$ cat config.mk
export PLATFORM = asap7
export DESIGN_NAME = pslip_grant_arb
export DESIGN_NICKNAME = d
export VERILOG_FILES = /design/src/rtl/pslip_pkg.sv /design/src/rtl/pslip_grant_arb_rr_pick.sv /design/src/rtl/pslip_grant_arb.sv
export SDC_FILE = /design/constraint.sdc
export NUM_CORES = 1
export LEC_CHECK = 0
export ABC_CLOCK_PERIOD_IN_PS = 780
export BUFFER_PORTS_ARGS = -buffer_cell BUFx2_ASAP7_75t_R
export CORE_MARGIN = 2
export CORE_UTILIZATION = 30
export CORNER = BC
export DETAILED_ROUTE_END_ITERATION = 6
export SYNTH_ARGS = -nofsm -noshare
export SYNTH_HDL_FRONTEND = slang
export SYNTH_SLANG_ARGS = --single-unit
$ cat constraint.sdc
# times in ps, capacitances in fF
create_clock -name clk -period 780 [get_ports clk]
set_clock_uncertainty 20 [all_clocks]
set_input_delay 0 -clock clk [delete_from_list [all_inputs] [get_ports clk]]
set_output_delay 0 -clock clk [all_outputs]
set_load 0.5 [all_outputs]
$ cat src/rtl/pslip_pkg.sv
// Shared types and default sizing for the pSLIP grant arbiter.
package pslip_pkg;

    typedef enum logic [1:0] {
        IDLE,
        ARB,
        WAIT_ACC
    } state_t;

    localparam int PSLIP_N       = 16;
    localparam int PSLIP_IW      = $clog2(PSLIP_N);
    localparam int PSLIP_TIMEOUT = 15;

endpackage

$ cat src/rtl/pslip_grant_arb_rr_pick.sv
// Round-robin pick: first set request bit at or after ptr, wrapping N-1 -> 0.
module rr_pick #(
    parameter int N  = 16,
    parameter int IW = $clog2(N)
) (
    input  logic [N-1:0]  req,
    input  logic [IW-1:0] ptr,
    output logic [N-1:0]  gnt,
    output logic [IW-1:0] idx,
    output logic          any
);

    localparam logic [IW:0] N_VAL = (IW+1)'(N);

    logic [N-1:0]  rot;
    logic [IW-1:0] off;
    logic [IW:0]   sum;
    logic          found;

    // Rotate so ptr lands at bit 0, priority-encode, then undo the rotation.
    always_comb begin
        rot   = N'({req, req} >> ptr);
        off   = '0;
        found = 1'b0;
        for (int i = 0; i < N; i++) begin
            if (!found && rot[i]) begin
                found = 1'b1;
                off   = IW'(i);
            end
        end
        sum = {1'b0, ptr} + {1'b0, off};
        if (sum >= N_VAL) begin
            sum = sum - N_VAL;
        end
        idx = sum[IW-1:0];
        gnt = found ? (N'(1) << idx) : '0;
        any = found;
    end

endmodule

$ cat src/rtl/pslip_grant_arb.sv
// Round-robin grant arbiter for one pSLIP output port; pointer moves only on accept.
// Optional grant abandonment after TIMEOUT idle WAIT_ACC cycles: define PSLIP_GRANT_TIMEOUT_EN.
module pslip_grant_arb
    import pslip_pkg::*;
#(
    parameter int N       = PSLIP_N,
    parameter int IW      = $clog2(N),
    parameter int TIMEOUT = PSLIP_TIMEOUT
) (
    input  logic          clk,
    input  logic          reset,
    input  logic [N-1:0]  req_in,
    input  logic          req_valid,
    input  logic          accept_valid,
    input  logic          accept_in,
    output logic [N-1:0]  gnt_out,
    output logic [IW-1:0] gnt_idx,
    output logic          gnt_valid,
    output logic          iter_done,
`ifdef PSLIP_GRANT_TIMEOUT_EN
    output logic          timeout_flag,
`endif
    output logic          busy
);

    state_t        state;
    logic [N-1:0]  req_q;
    logic [IW-1:0] ptr;
    logic [N-1:0]  pick_gnt;
    logic [IW-1:0] pick_idx;
    logic          pick_any;
    logic [IW-1:0] next_ptr;

`ifdef PSLIP_GRANT_TIMEOUT_EN
    localparam int TW = ($clog2(TIMEOUT + 1) < 4) ? 4 : $clog2(TIMEOUT + 1);
    logic [TW-1:0] wait_cnt;
`endif

    rr_pick #(
        .N  (N),
        .IW (IW)
    ) u_pick (
        .req (req_q),
        .ptr (ptr),
        .gnt (pick_gnt),
        .idx (pick_idx),
        .any (pick_any)
    );

    assign next_ptr = (gnt_idx == IW'(N - 1)) ? '0 : gnt_idx + IW'(1);

    always_ff @(posedge clk or negedge reset) begin
        if (!reset) begin
            state     <= IDLE;
            req_q     <= '0;
            ptr       <= '0;
            gnt_out   <= '0;
            gnt_idx   <= '0;
            gnt_valid <= 1'b0;
            iter_done <= 1'b0;
            busy      <= 1'b0;
`ifdef PSLIP_GRANT_TIMEOUT_EN
            wait_cnt     <= '0;
            timeout_flag <= 1'b0;
`endif
        end else begin
            iter_done <= 1'b0;
`ifdef PSLIP_GRANT_TIMEOUT_EN
            timeout_flag <= 1'b0;
`endif
            case (state)
                IDLE: begin
                    if (req_valid) begin
                        req_q <= req_in;
                        state <= ARB;
                        busy  <= 1'b1;
                    end
                end
                ARB: begin
                    if (pick_any) begin
                        gnt_out   <= pick_gnt;
                        gnt_idx   <= pick_idx;
                        gnt_valid <= 1'b1;
                        state     <= WAIT_ACC;
`ifdef PSLIP_GRANT_TIMEOUT_EN
                        wait_cnt  <= '0;
`endif
                    end else begin
                        iter_done <= 1'b1;
                        state     <= IDLE;
                        busy      <= 1'b0;
                    end
                end
                WAIT_ACC: begin
                    // A new req_valid here is deliberately dropped.
                    if (accept_valid) begin
                        if (accept_in) begin
                            ptr <= next_ptr;
                        end
                        gnt_out   <= '0;
                        gnt_idx   <= '0;
                        gnt_valid <= 1'b0;
                        iter_done <= 1'b1;
                        state     <= IDLE;
                        busy      <= 1'b0;
                    end
`ifdef PSLIP_GRANT_TIMEOUT_EN
                    else if (wait_cnt == TW'(TIMEOUT - 1)) begin
                        gnt_out      <= '0;
                        gnt_idx      <= '0;
                        gnt_valid    <= 1'b0;
                        iter_done    <= 1'b1;
                        timeout_flag <= 1'b1;
                        state        <= IDLE;
                        busy         <= 1'b0;
                    end else begin
                        wait_cnt <= wait_cnt + TW'(1);
                    end
`endif
                end
                default: begin
                    state <= IDLE;
                    busy  <= 1'b0;
                end
            endcase
        end
    end

endmodule

==> out/results.txt, run 1 <==
Compound-Gate Fraction of Synth Area - 32.1%
First-pass GRT wire length - 2030 um
Post-DP HPWL - 898 um
WP buf/inv - 2
Post-route setup TNS - 0 ps
Critical setup path kind - reg -> reg
Area growth syn-to-layout - 26.8%
Insertion delay to the later sink of the worst-skew pair - 45 ps
Worst Path Arrival - 566 ps
Slowest cell on the critical path - DFFASRHQNx1
Endpoints failing setup - 0
Residual DRC count - 0
Ys async rst share - 100%
Most common cell in the synthesized netlist - INVx1
Worst Setup End Kind - register
CTS tree - done
Launching point of the worst reg2reg path - ptr[0]
Fmax - 1800 MHz
Die height - 17.1 um
Clock period minus final worst setup slack - 554 ps
Yosys warning count - 1
RSZ-0062 raised after global routing - false
First-pass DRT Iterations - 4
Largest family of logic cells by synthesized area - compound AO/OA/AOI/OAI gates
Vias in the first global route - 4177
Slew @ Worst Pin - 221 ps
Clk sinks - 45
Worst Reg-to-Reg Cells - 14
Synth Area per Inst - 0.130 um^2
Synth unique cells - 36
N_diodes - 0
Initial Utilization - 30.6%
Post_cts resized - 0
Delay-heaviest family, CP - simple AND/OR/NAND/NOR gates
Final Max Slew Viols - 0
Area of the die - 294 um^2
Synth Flop Type - DFFASRHQNx1
Clk buf depth - 2
Startpoint types - register
Total CTS buffers - 5
DR WL/cell - 1.90 um
CTS clk-pin slew, worst paths - 23 ps
Core area - 169 um^2
Xor and xnor area share after synthesis - 3.12%
Initial DRC count - 208
Tcrit/Tclk final - 71.1%
Final Hold Vio Count - 0
Worst-path cell chain - INVx1 -> AND2x2 -> AO22x1 -> OR5x1 -> AO22x1 -> NOR2x1 -> AND4x1 -> NOR3x2 -> FAx1 -> XOR2x2 -> XNOR2x2 -> INVx1 -> AND3x1 -> AO32x1
WP depth - 14
R2r setup slk - 226 ps
Layout cell share with drive strength beyond 1 - 41.9%
Post-synthesis simple-gate area fraction - 22.2%
Clk root buf - BUFx4
WP data required - 792 ps
Area leader, netlist - DFFASRHQNx1
Finished Core Util - 38.8%
Vias/cell - 6.80
Synthesized-area fraction occupied by adder cells - 0.901%
Number of max-cap violations - 0
Die W - 17.1 um
Top-area cell type share of the netlist area - 32.9%
Total track usage - 5.11%
CP Launch Point - ptr[0]
Buffers on Ports - 43
Vias - 4503
Crit path max fanout - 19
ANT nets after route - 0
Mapped Area - 51.8 um^2
Synthesis-stage register bit count - 45
Total gr overflow - 0
Synth cell count leaders - INVx1 (50), DFFASRHQNx1 (45), OA211x2 (30)
Mapped Cells - 397
Boundary Pins - 44
Row count - 48
Sequential area share after synthesis - 32.9%
Nets - 587
Hold WC Path Type - in -> reg
Worst r2r dst - gnt_out[4]
Fillers - 887
Rel. slew slack - 31.1%
Worst Setup EP - gnt_out[4]
H-tree levels - 2
Gpl congestion - 0.592
Max incr delay on CP - 90 ps
Final WL - 1260 um
Largest net degree at the start of global routing - 46
Ranking of synthesized cells by area - DFFASRHQNx1 (33%), OA211x2 (6.8%), OR3x1 (4.9%), NAND2x1 (4.6%), INVx1 (4.2%)
Status - complete, no violations
worst min-delay path by stage:
stage                             from   endpoint  slack [ps]  cells past startpoint
final                     accept_valid       busy           4                      7
after global routing      accept_valid       busy           5                      7
after CTS                 accept_valid       busy           3                      7
after detailed placement    req_in[13]  req_q[13]          -5                      2
after global placement       req_in[9]   req_q[9]          -5                      2
after floorplan                  reset       busy         -37                      0
cell families (layout without fill, tap and decap cells):
family	after synthesis	in the layout
AOI/OAI and AO/OA	141	141
xor gates and xnor gates	10	10
adders and majority gates	3	3
buffers and inverters	75	200
DFF	45	45
other	1	45
and+or+nand+nor	122	122
flip-flops by register name (all words and copies together), names as in the netlist:
| signal | count |
|---|---|
| state | 2 |
| gnt_valid | 1 |
| busy | 1 |
| iter_done | 1 |
| req_q | 16 |
| gnt_idx | 4 |
| ptr | 4 |
| gnt_out | 16 |
final cells by class:
type | count | area, um^2 | share of cell area, %
multi-input cells | 276 | 30.2 | 46.0
flip-flops and latches | 45 | 17.1 | 26.0
repair buffers | 142 | 10.4 | 15.9
well taps | 96 | 2.80 | 4.26
inverters | 50 | 2.19 | 3.33
tie cells | 45 | 1.97 | 3.00
clock inverters | 3 | 0.525 | 0.799
clock buffers | 5 | 0.510 | 0.777
per-stage QoR:
step | instance area [um^2] | worst slack, ps | std cells | hold slack (ps)
floorplan | 53.7 | 333 | 441 | -36.9
global placement | 57.5 | 243 | 556 | -5.23
detailed placement | 57.5 | 235 | 556 | -5.06
CTS | 65.6 | 231 | 661 | 2.51
global route | 65.7 | 211 | 662 | 5.35
finish | 65.7 | 226 | 662 | 4.41
tightest hold or removal path, cell delays in order:
cell and delay [ps]:
BUFx2 10, BUFx2 11, BUFx2 11, BUFx2 12, BUFx2 14, AOI21x1 7
OA22x2 17
routing by layer:
metal / vias up / wire [um] / GRT usage (%)
M7: - / 0 / 0
M4: 50 / 94 / 0.982
M6: 0 / 0 / 0
M1: 1732 / - / -
M3: 285 / 683 / 11.4
M2: 2436 / 433 / 10.6
M5: 0 / 44 / 1.55
repair_timing:
action | in CTS | in global routing
endpoints found under the hold margin | 73 | 2
hold buffers | 97 | 1
setup buffers | 0 | 0
cell usage in the layout (no fill, tap or decap), drive strengths merged, types with 8 or more instances in the layout:
master | netlist | final
NAND2 | 27 | 27
AO21 | 24 | 24
DFFASRHQN | 45 | 45
INV | 50 | 52
OR3 | 29 | 29
AND2 | 11 | 11
AND3 | 14 | 14
NOR2 | 19 | 19
OA211 | 30 | 30
BUF | 25 | 147
AO32 | 17 | 17
AO22 | 16 | 16
AO221 | 12 | 12
OAI21 | 8 | 8
TIEHI | 1 | 45
OA21 | 21 | 21
Power of run 1 is left out: the tool's default activity adds up to more than one toggle a clock period on the data nets, which glitch-free logic cannot reach.
==> run 2: changes to the inputs <==
ABC_CLOCK_PERIOD_IN_PS = 550   (was 780)
clock period = 550 ps   (was 780 ps; I/O delays follow)
==> out/results.txt, run 2 (synthesis results as in run 1) <==
Status - complete, no violations
Startpoint types - register
Initial Utilization - 30.6%
Tcrit/Tclk final - 88.3%
Vias/cell - 6.63
Row count - 48
Hold WC Path Type - in -> reg
Most frequent cells in the layout - BUFx2 (141), INVx1 (50), DFFASRHQNx1 (45), TIEHIx1 (45), OA211x2 (30)
N_diodes - 0
Vias in the first global route - 4050
RSZ-0062 raised after global routing - false
Top Registers - gnt_out (16), req_q (16)
Residual DRC count - 0
Design area - 66.1 um^2
Crit path max fanout - 33
WP buf/inv - 2
Clk sinks - 45
Initial DRC count - 138
Layout cell share with drive strength beyond 1 - 42.4%
Worst Path Arrival - 497 ps
Core area - 169 um^2
WP data required - 562 ps
Max incr delay on CP - 70 ps
Post-DP HPWL - 898 um
Setup ws final - 64.5 ps
Largest net degree at the start of global routing - 46
Worst Setup End Kind - register
Endpoints failing setup - 0
Insertion delay to the later sink of the worst-skew pair - 45 ps
Clock period minus final worst setup slack - 485 ps
Vias - 4420
Nets - 592
DR WL/cell - 1.81 um
ANT nets after route - 0
Buffers on Ports - 43
Clk buf depth - 2
Post-route setup TNS - 0 ps
Total gr overflow - 0
First-pass DRT Iterations - 5
Slowest cell on the critical path - DFFASRHQNx1
Area growth syn-to-layout - 27.7%
Final Max Slew Viols - 0
Total CTS buffers - 5
Critical setup path kind - reg -> reg
Total track usage - 4.89%
Fmax - 2060 MHz
Gpl congestion - 0.589
Setup WS pre-CTS - 70.0 ps
Clk root buf - BUFx4
Final WL - 1210 um
Final Hold Vio Count - 0
First-pass GRT wire length - 1940 um
DP Area - 58.0 um^2
CTS tree - done
Die height - 17.1 um
CTS clk-pin slew, worst paths - 22 ps
Rel. slew slack - 30.6%
H-tree levels - 2
Commonest non-fill, non-tap cell in the layout - BUFx2
Delay-heaviest family, CP - simple AND/OR/NAND/NOR gates
Die W - 17.1 um
Slew @ Worst Pin - 222 ps
Boundary Pins - 44
Worst-path cell chain - BUFx6f -> NAND2x1 -> OA211x2 -> OR3x1 -> AO221x1 -> AO22x1 -> NOR2x1 -> AND4x1 -> NOR3x2 -> FAx1 -> XOR2x2 -> XNOR2x2 -> INVx1 -> AND3x1 -> AO32x1
Number of max-cap violations - 0
Area of the die - 294 um^2
-- run 2: cell types whose count changed in the layout (fill, tap and decap cells not counted), sizes merged --
| cell | previous run | this run |
|---|---|---|
| BUF | 147 | 152 |
-- run 2: per-stage QoR --
| step | util, % | instances | hold slack [ps] |
|---|---|---|---|
| 2_1_floorplan | - | 441 | -36.9 |
| 4_1_cts | 39.0 | 666 | 1.89 |
| 5_1_grt | 39.1 | 667 | 3.10 |
| 3_3_place_gp | 34.2 | 561 | -5.24 |
| 3_5_place_dp | 34.2 | 561 | -5.01 |
| 6_report | 39.1 | 667 | 2.85 |
-- run 2: worst register-to-register path: stages, from the launching register on --
cell and delay, ps:
DFFASRHQNx1 70, BUFx6f 30, NAND2x1 21, OA211x2 28
OR3x1 26, AO221x1 31, AO22x1 27, NOR2x1 18
AND4x1 32, NOR3x2 20, FAx1 23, XOR2x2 31
XNOR2x2 33, INVx1 21, AND3x1 23, AO32x1 18
-- run 2: cell type report --
type,instances,area (um^2)
fill,838,103
multi-input combinational,276,30.2
sequential,45,17.1
timing repair buffer,147,10.9
tap,96,2.80
inverter,50,2.19
tie,45,1.97
clock buffer,5,0.510
clock inverter,3,0.510
-- run 2: worst paths after layout --
| path | endpoint | slack [ps] | from | cells past startpoint |
|---|---|---|---|---|
| max reg2reg | gnt_out[4] | 65 | ptr[1] | 15 |
| min | busy | 3 | accept_valid | 7 |
| min in group asynchronous | req_q[15] | 4 | reset | 6 |
| min reg2reg | gnt_valid | 19 | gnt_valid | 1 |
| max | gnt_out[4] | 65 | ptr[1] | 15 |
| max in group asynchronous | gnt_out[7] | 457 | reset | 6 |
-- run 2: what timing repair did --
action	4_1_cts	5_1_grt
resized for setup	0	0
setup buffers	0	0
hold buffers	97	1
endpoints found under the hold margin	73	2
-- run 2: routing by layer --
layer	vias up	global-route usage (%)	wire [um]
M1	1742	-	-
M2	2407	10.1	428
M3	227	10.9	639
M4	44	1.07	99
M5	0	1.48	40
M6	0	0	0
M7	-	0	0
Power of run 2 is left out for the same reason.
==> run 3: changes to the inputs <==
CELL_PAD_IN_SITES_DETAIL_PLACEMENT = 1   (was not set)
CELL_PAD_IN_SITES_GLOBAL_PLACEMENT = 2   (was not set)
GPL_TIMING_DRIVEN = 0   (was not set)
PLACE_DENSITY_LB_ADDON = 0.1   (was not set)
==> out/results.txt, run 3 (synthesis results as in run 1) <==
Status - finished with violations
Failing checks - negative hold slack
Most frequent cells in the layout - BUFx2 (160), INVx1 (50), DFFASRHQNx1 (45), TIEHIx1 (45), OA211x2 (30)
Critical setup path kind - reg -> reg
Rel. slew slack - 39.3%
Setup WS pre-CTS - 70.8 ps
Worst-path cell chain - BUFx6f -> BUFx12f -> BUFx6f -> OA21x2 -> AO22x1 -> OR5x1 -> AO22x1 -> NOR2x1 -> AND4x1 -> NOR3x2 -> FAx1 -> XOR2x2 -> XNOR2x2 -> INVx1 -> AND3x1 -> AO32x1
Layout cell share with drive strength beyond 1 - 44.1%
Hold slack - -1.52 ps
M3 WL - 770 um
Nets - 611
Vias in the first global route - 4429
Die height - 17.1 um
H-tree levels - 2
Top Registers - gnt_out (16), req_q (16)
Max incr delay on CP - 55 ps
Buffers on Ports - 43
RSZ-0062 raised after global routing - false
Total gr overflow - 0
First-pass GRT wire length - 2400 um
Crit path max fanout - 10
Worst Path Arrival - 496 ps
Tcrit/Tclk final - 88.1%
Post-DP HPWL - 1110 um
Setup ws final - 65.7 ps
Commonest non-fill, non-tap cell in the layout - BUFx2
Launching point of the worst reg2reg path - ptr[1]
Fmax - 2060 MHz
Area of the die - 294 um^2
Worst Setup End Kind - register
CTS tree - done
Clk sinks - 45
Number of max-cap violations - 0
Vias - 4722
Slowest cell on the critical path - DFFASRHQNx1
Clock period minus final worst setup slack - 484 ps
Hold WC Path Type - in -> async
Slew @ Worst Pin - 194 ps
Final WL - 1570 um
Initial Utilization - 30.6%
Final Max Slew Viols - 0
DRT M2 WL - 665 um
DR WL M4 - 97 um
Area growth syn-to-layout - 30.3%
Residual DRC count - 0
Die W - 17.1 um
Core area - 169 um^2
CTS clk-pin slew, worst paths - 23 ps
Endpoints failing setup - 0
CP Launch Point - ptr[1]
Post-route setup TNS - 0 ps
Gpl congestion - 0.570
Startpoint types - register
Largest net degree at the start of global routing - 46
Row count - 48
Initial DRC count - 119
Fillers - 1135
Vias/cell - 6.89
DR WL/cell - 2.30 um
First-pass DRT Iterations - 3
Clk root buf - BUFx4
Total CTS buffers - 5
Total track usage - 6.32%
Boundary Pins - 44
Clk buf depth - 2
N_diodes - 0
Final Hold Vio Count - 2
ANT nets after route - 0
WP data required - 561 ps
Insertion delay to the later sink of the worst-skew pair - 45 ps
==> run 3: cell types whose count changed in the layout (fill, tap and decap cells not counted), sizes merged <==
cell     delta
BUF        +19
CKINVDC     -1
==> run 3: cell type report <==
class,instances,area [um^2],share of cell area (%)
Buffer,25,2.32,3.43
Inverter,50,2.19,3.24
Clock inverter,2,0.190,0.281
Tap cell,96,2.80,4.15
Multi-Input combinational cell,276,30.2,44.7
Tie cell,45,1.97,2.92
Timing Repair Buffer,141,10.3,15.2
Sequential cell,45,17.1,25.3
Clock buffer,5,0.510,0.756
==> run 3: path summary, 6_finish.rpt <==
check | end | cells past startpoint | slack [ps]
worst min register to register | gnt_valid | 1 | 18
max in group asynchronous | req_q[15] | 5 | 460
worst min-delay path | gnt_out[7] | 5 | -2
worst max-delay path | gnt_out[12] | 16 | 66
min in group clk | busy | 7 | 3
worst max register to register | gnt_out[12] | 16 | 66
==> run 3: stage by stage <==
step / std cells / cell area (um^2) / utilization (%) / hold WS [ps]
6_report: 685 / 67.5 / 39.9 / -1.52
5_1_grt: 685 / 67.5 / 39.9 / 2.62
4_1_cts: 685 / 67.5 / 39.9 / 0.906
3_5_place_dp: 580 / 59.7 / 35.2 / -4.96
3_3_place_gp: 580 / 59.7 / 35.2 / -5.14
2_1_floorplan: 441 / 53.7 / - / -36.9
==> run 3: what timing repair did <==
| item | 4_1_cts | 5_1_grt |
|---|---|---|
| hold buffers | 98 | 0 |
| setup buffers | 0 | 0 |
| gates resized for setup | 0 | 0 |
| endpoints found under the hold margin | 73 | 0 |
==> run 3: critical path: cells and delay by family (launching register included) <==
kind                     cells  cell delay (ps)
AO/OA/AOI/OAI                4               88
XOR/XNOR                     2               64
adder cells (fa/ha/maj)      1               23
buffers and inverters        4               78
flip-flops                   1               55
AND/OR/NAND/NOR              5              135
==> run 3: metal layers <==
metal  GRT usage [%]  up-vias  share of wire [%]
M7                 0        -                  0
M6                 0        0                  0
M5              1.43        0                2.5
M4              1.85       35                6.2
M3              13.0      188                 49
M2              14.3     2720                 42
M1                 -     1779                  -
Power of run 3 is left out for the same reason.
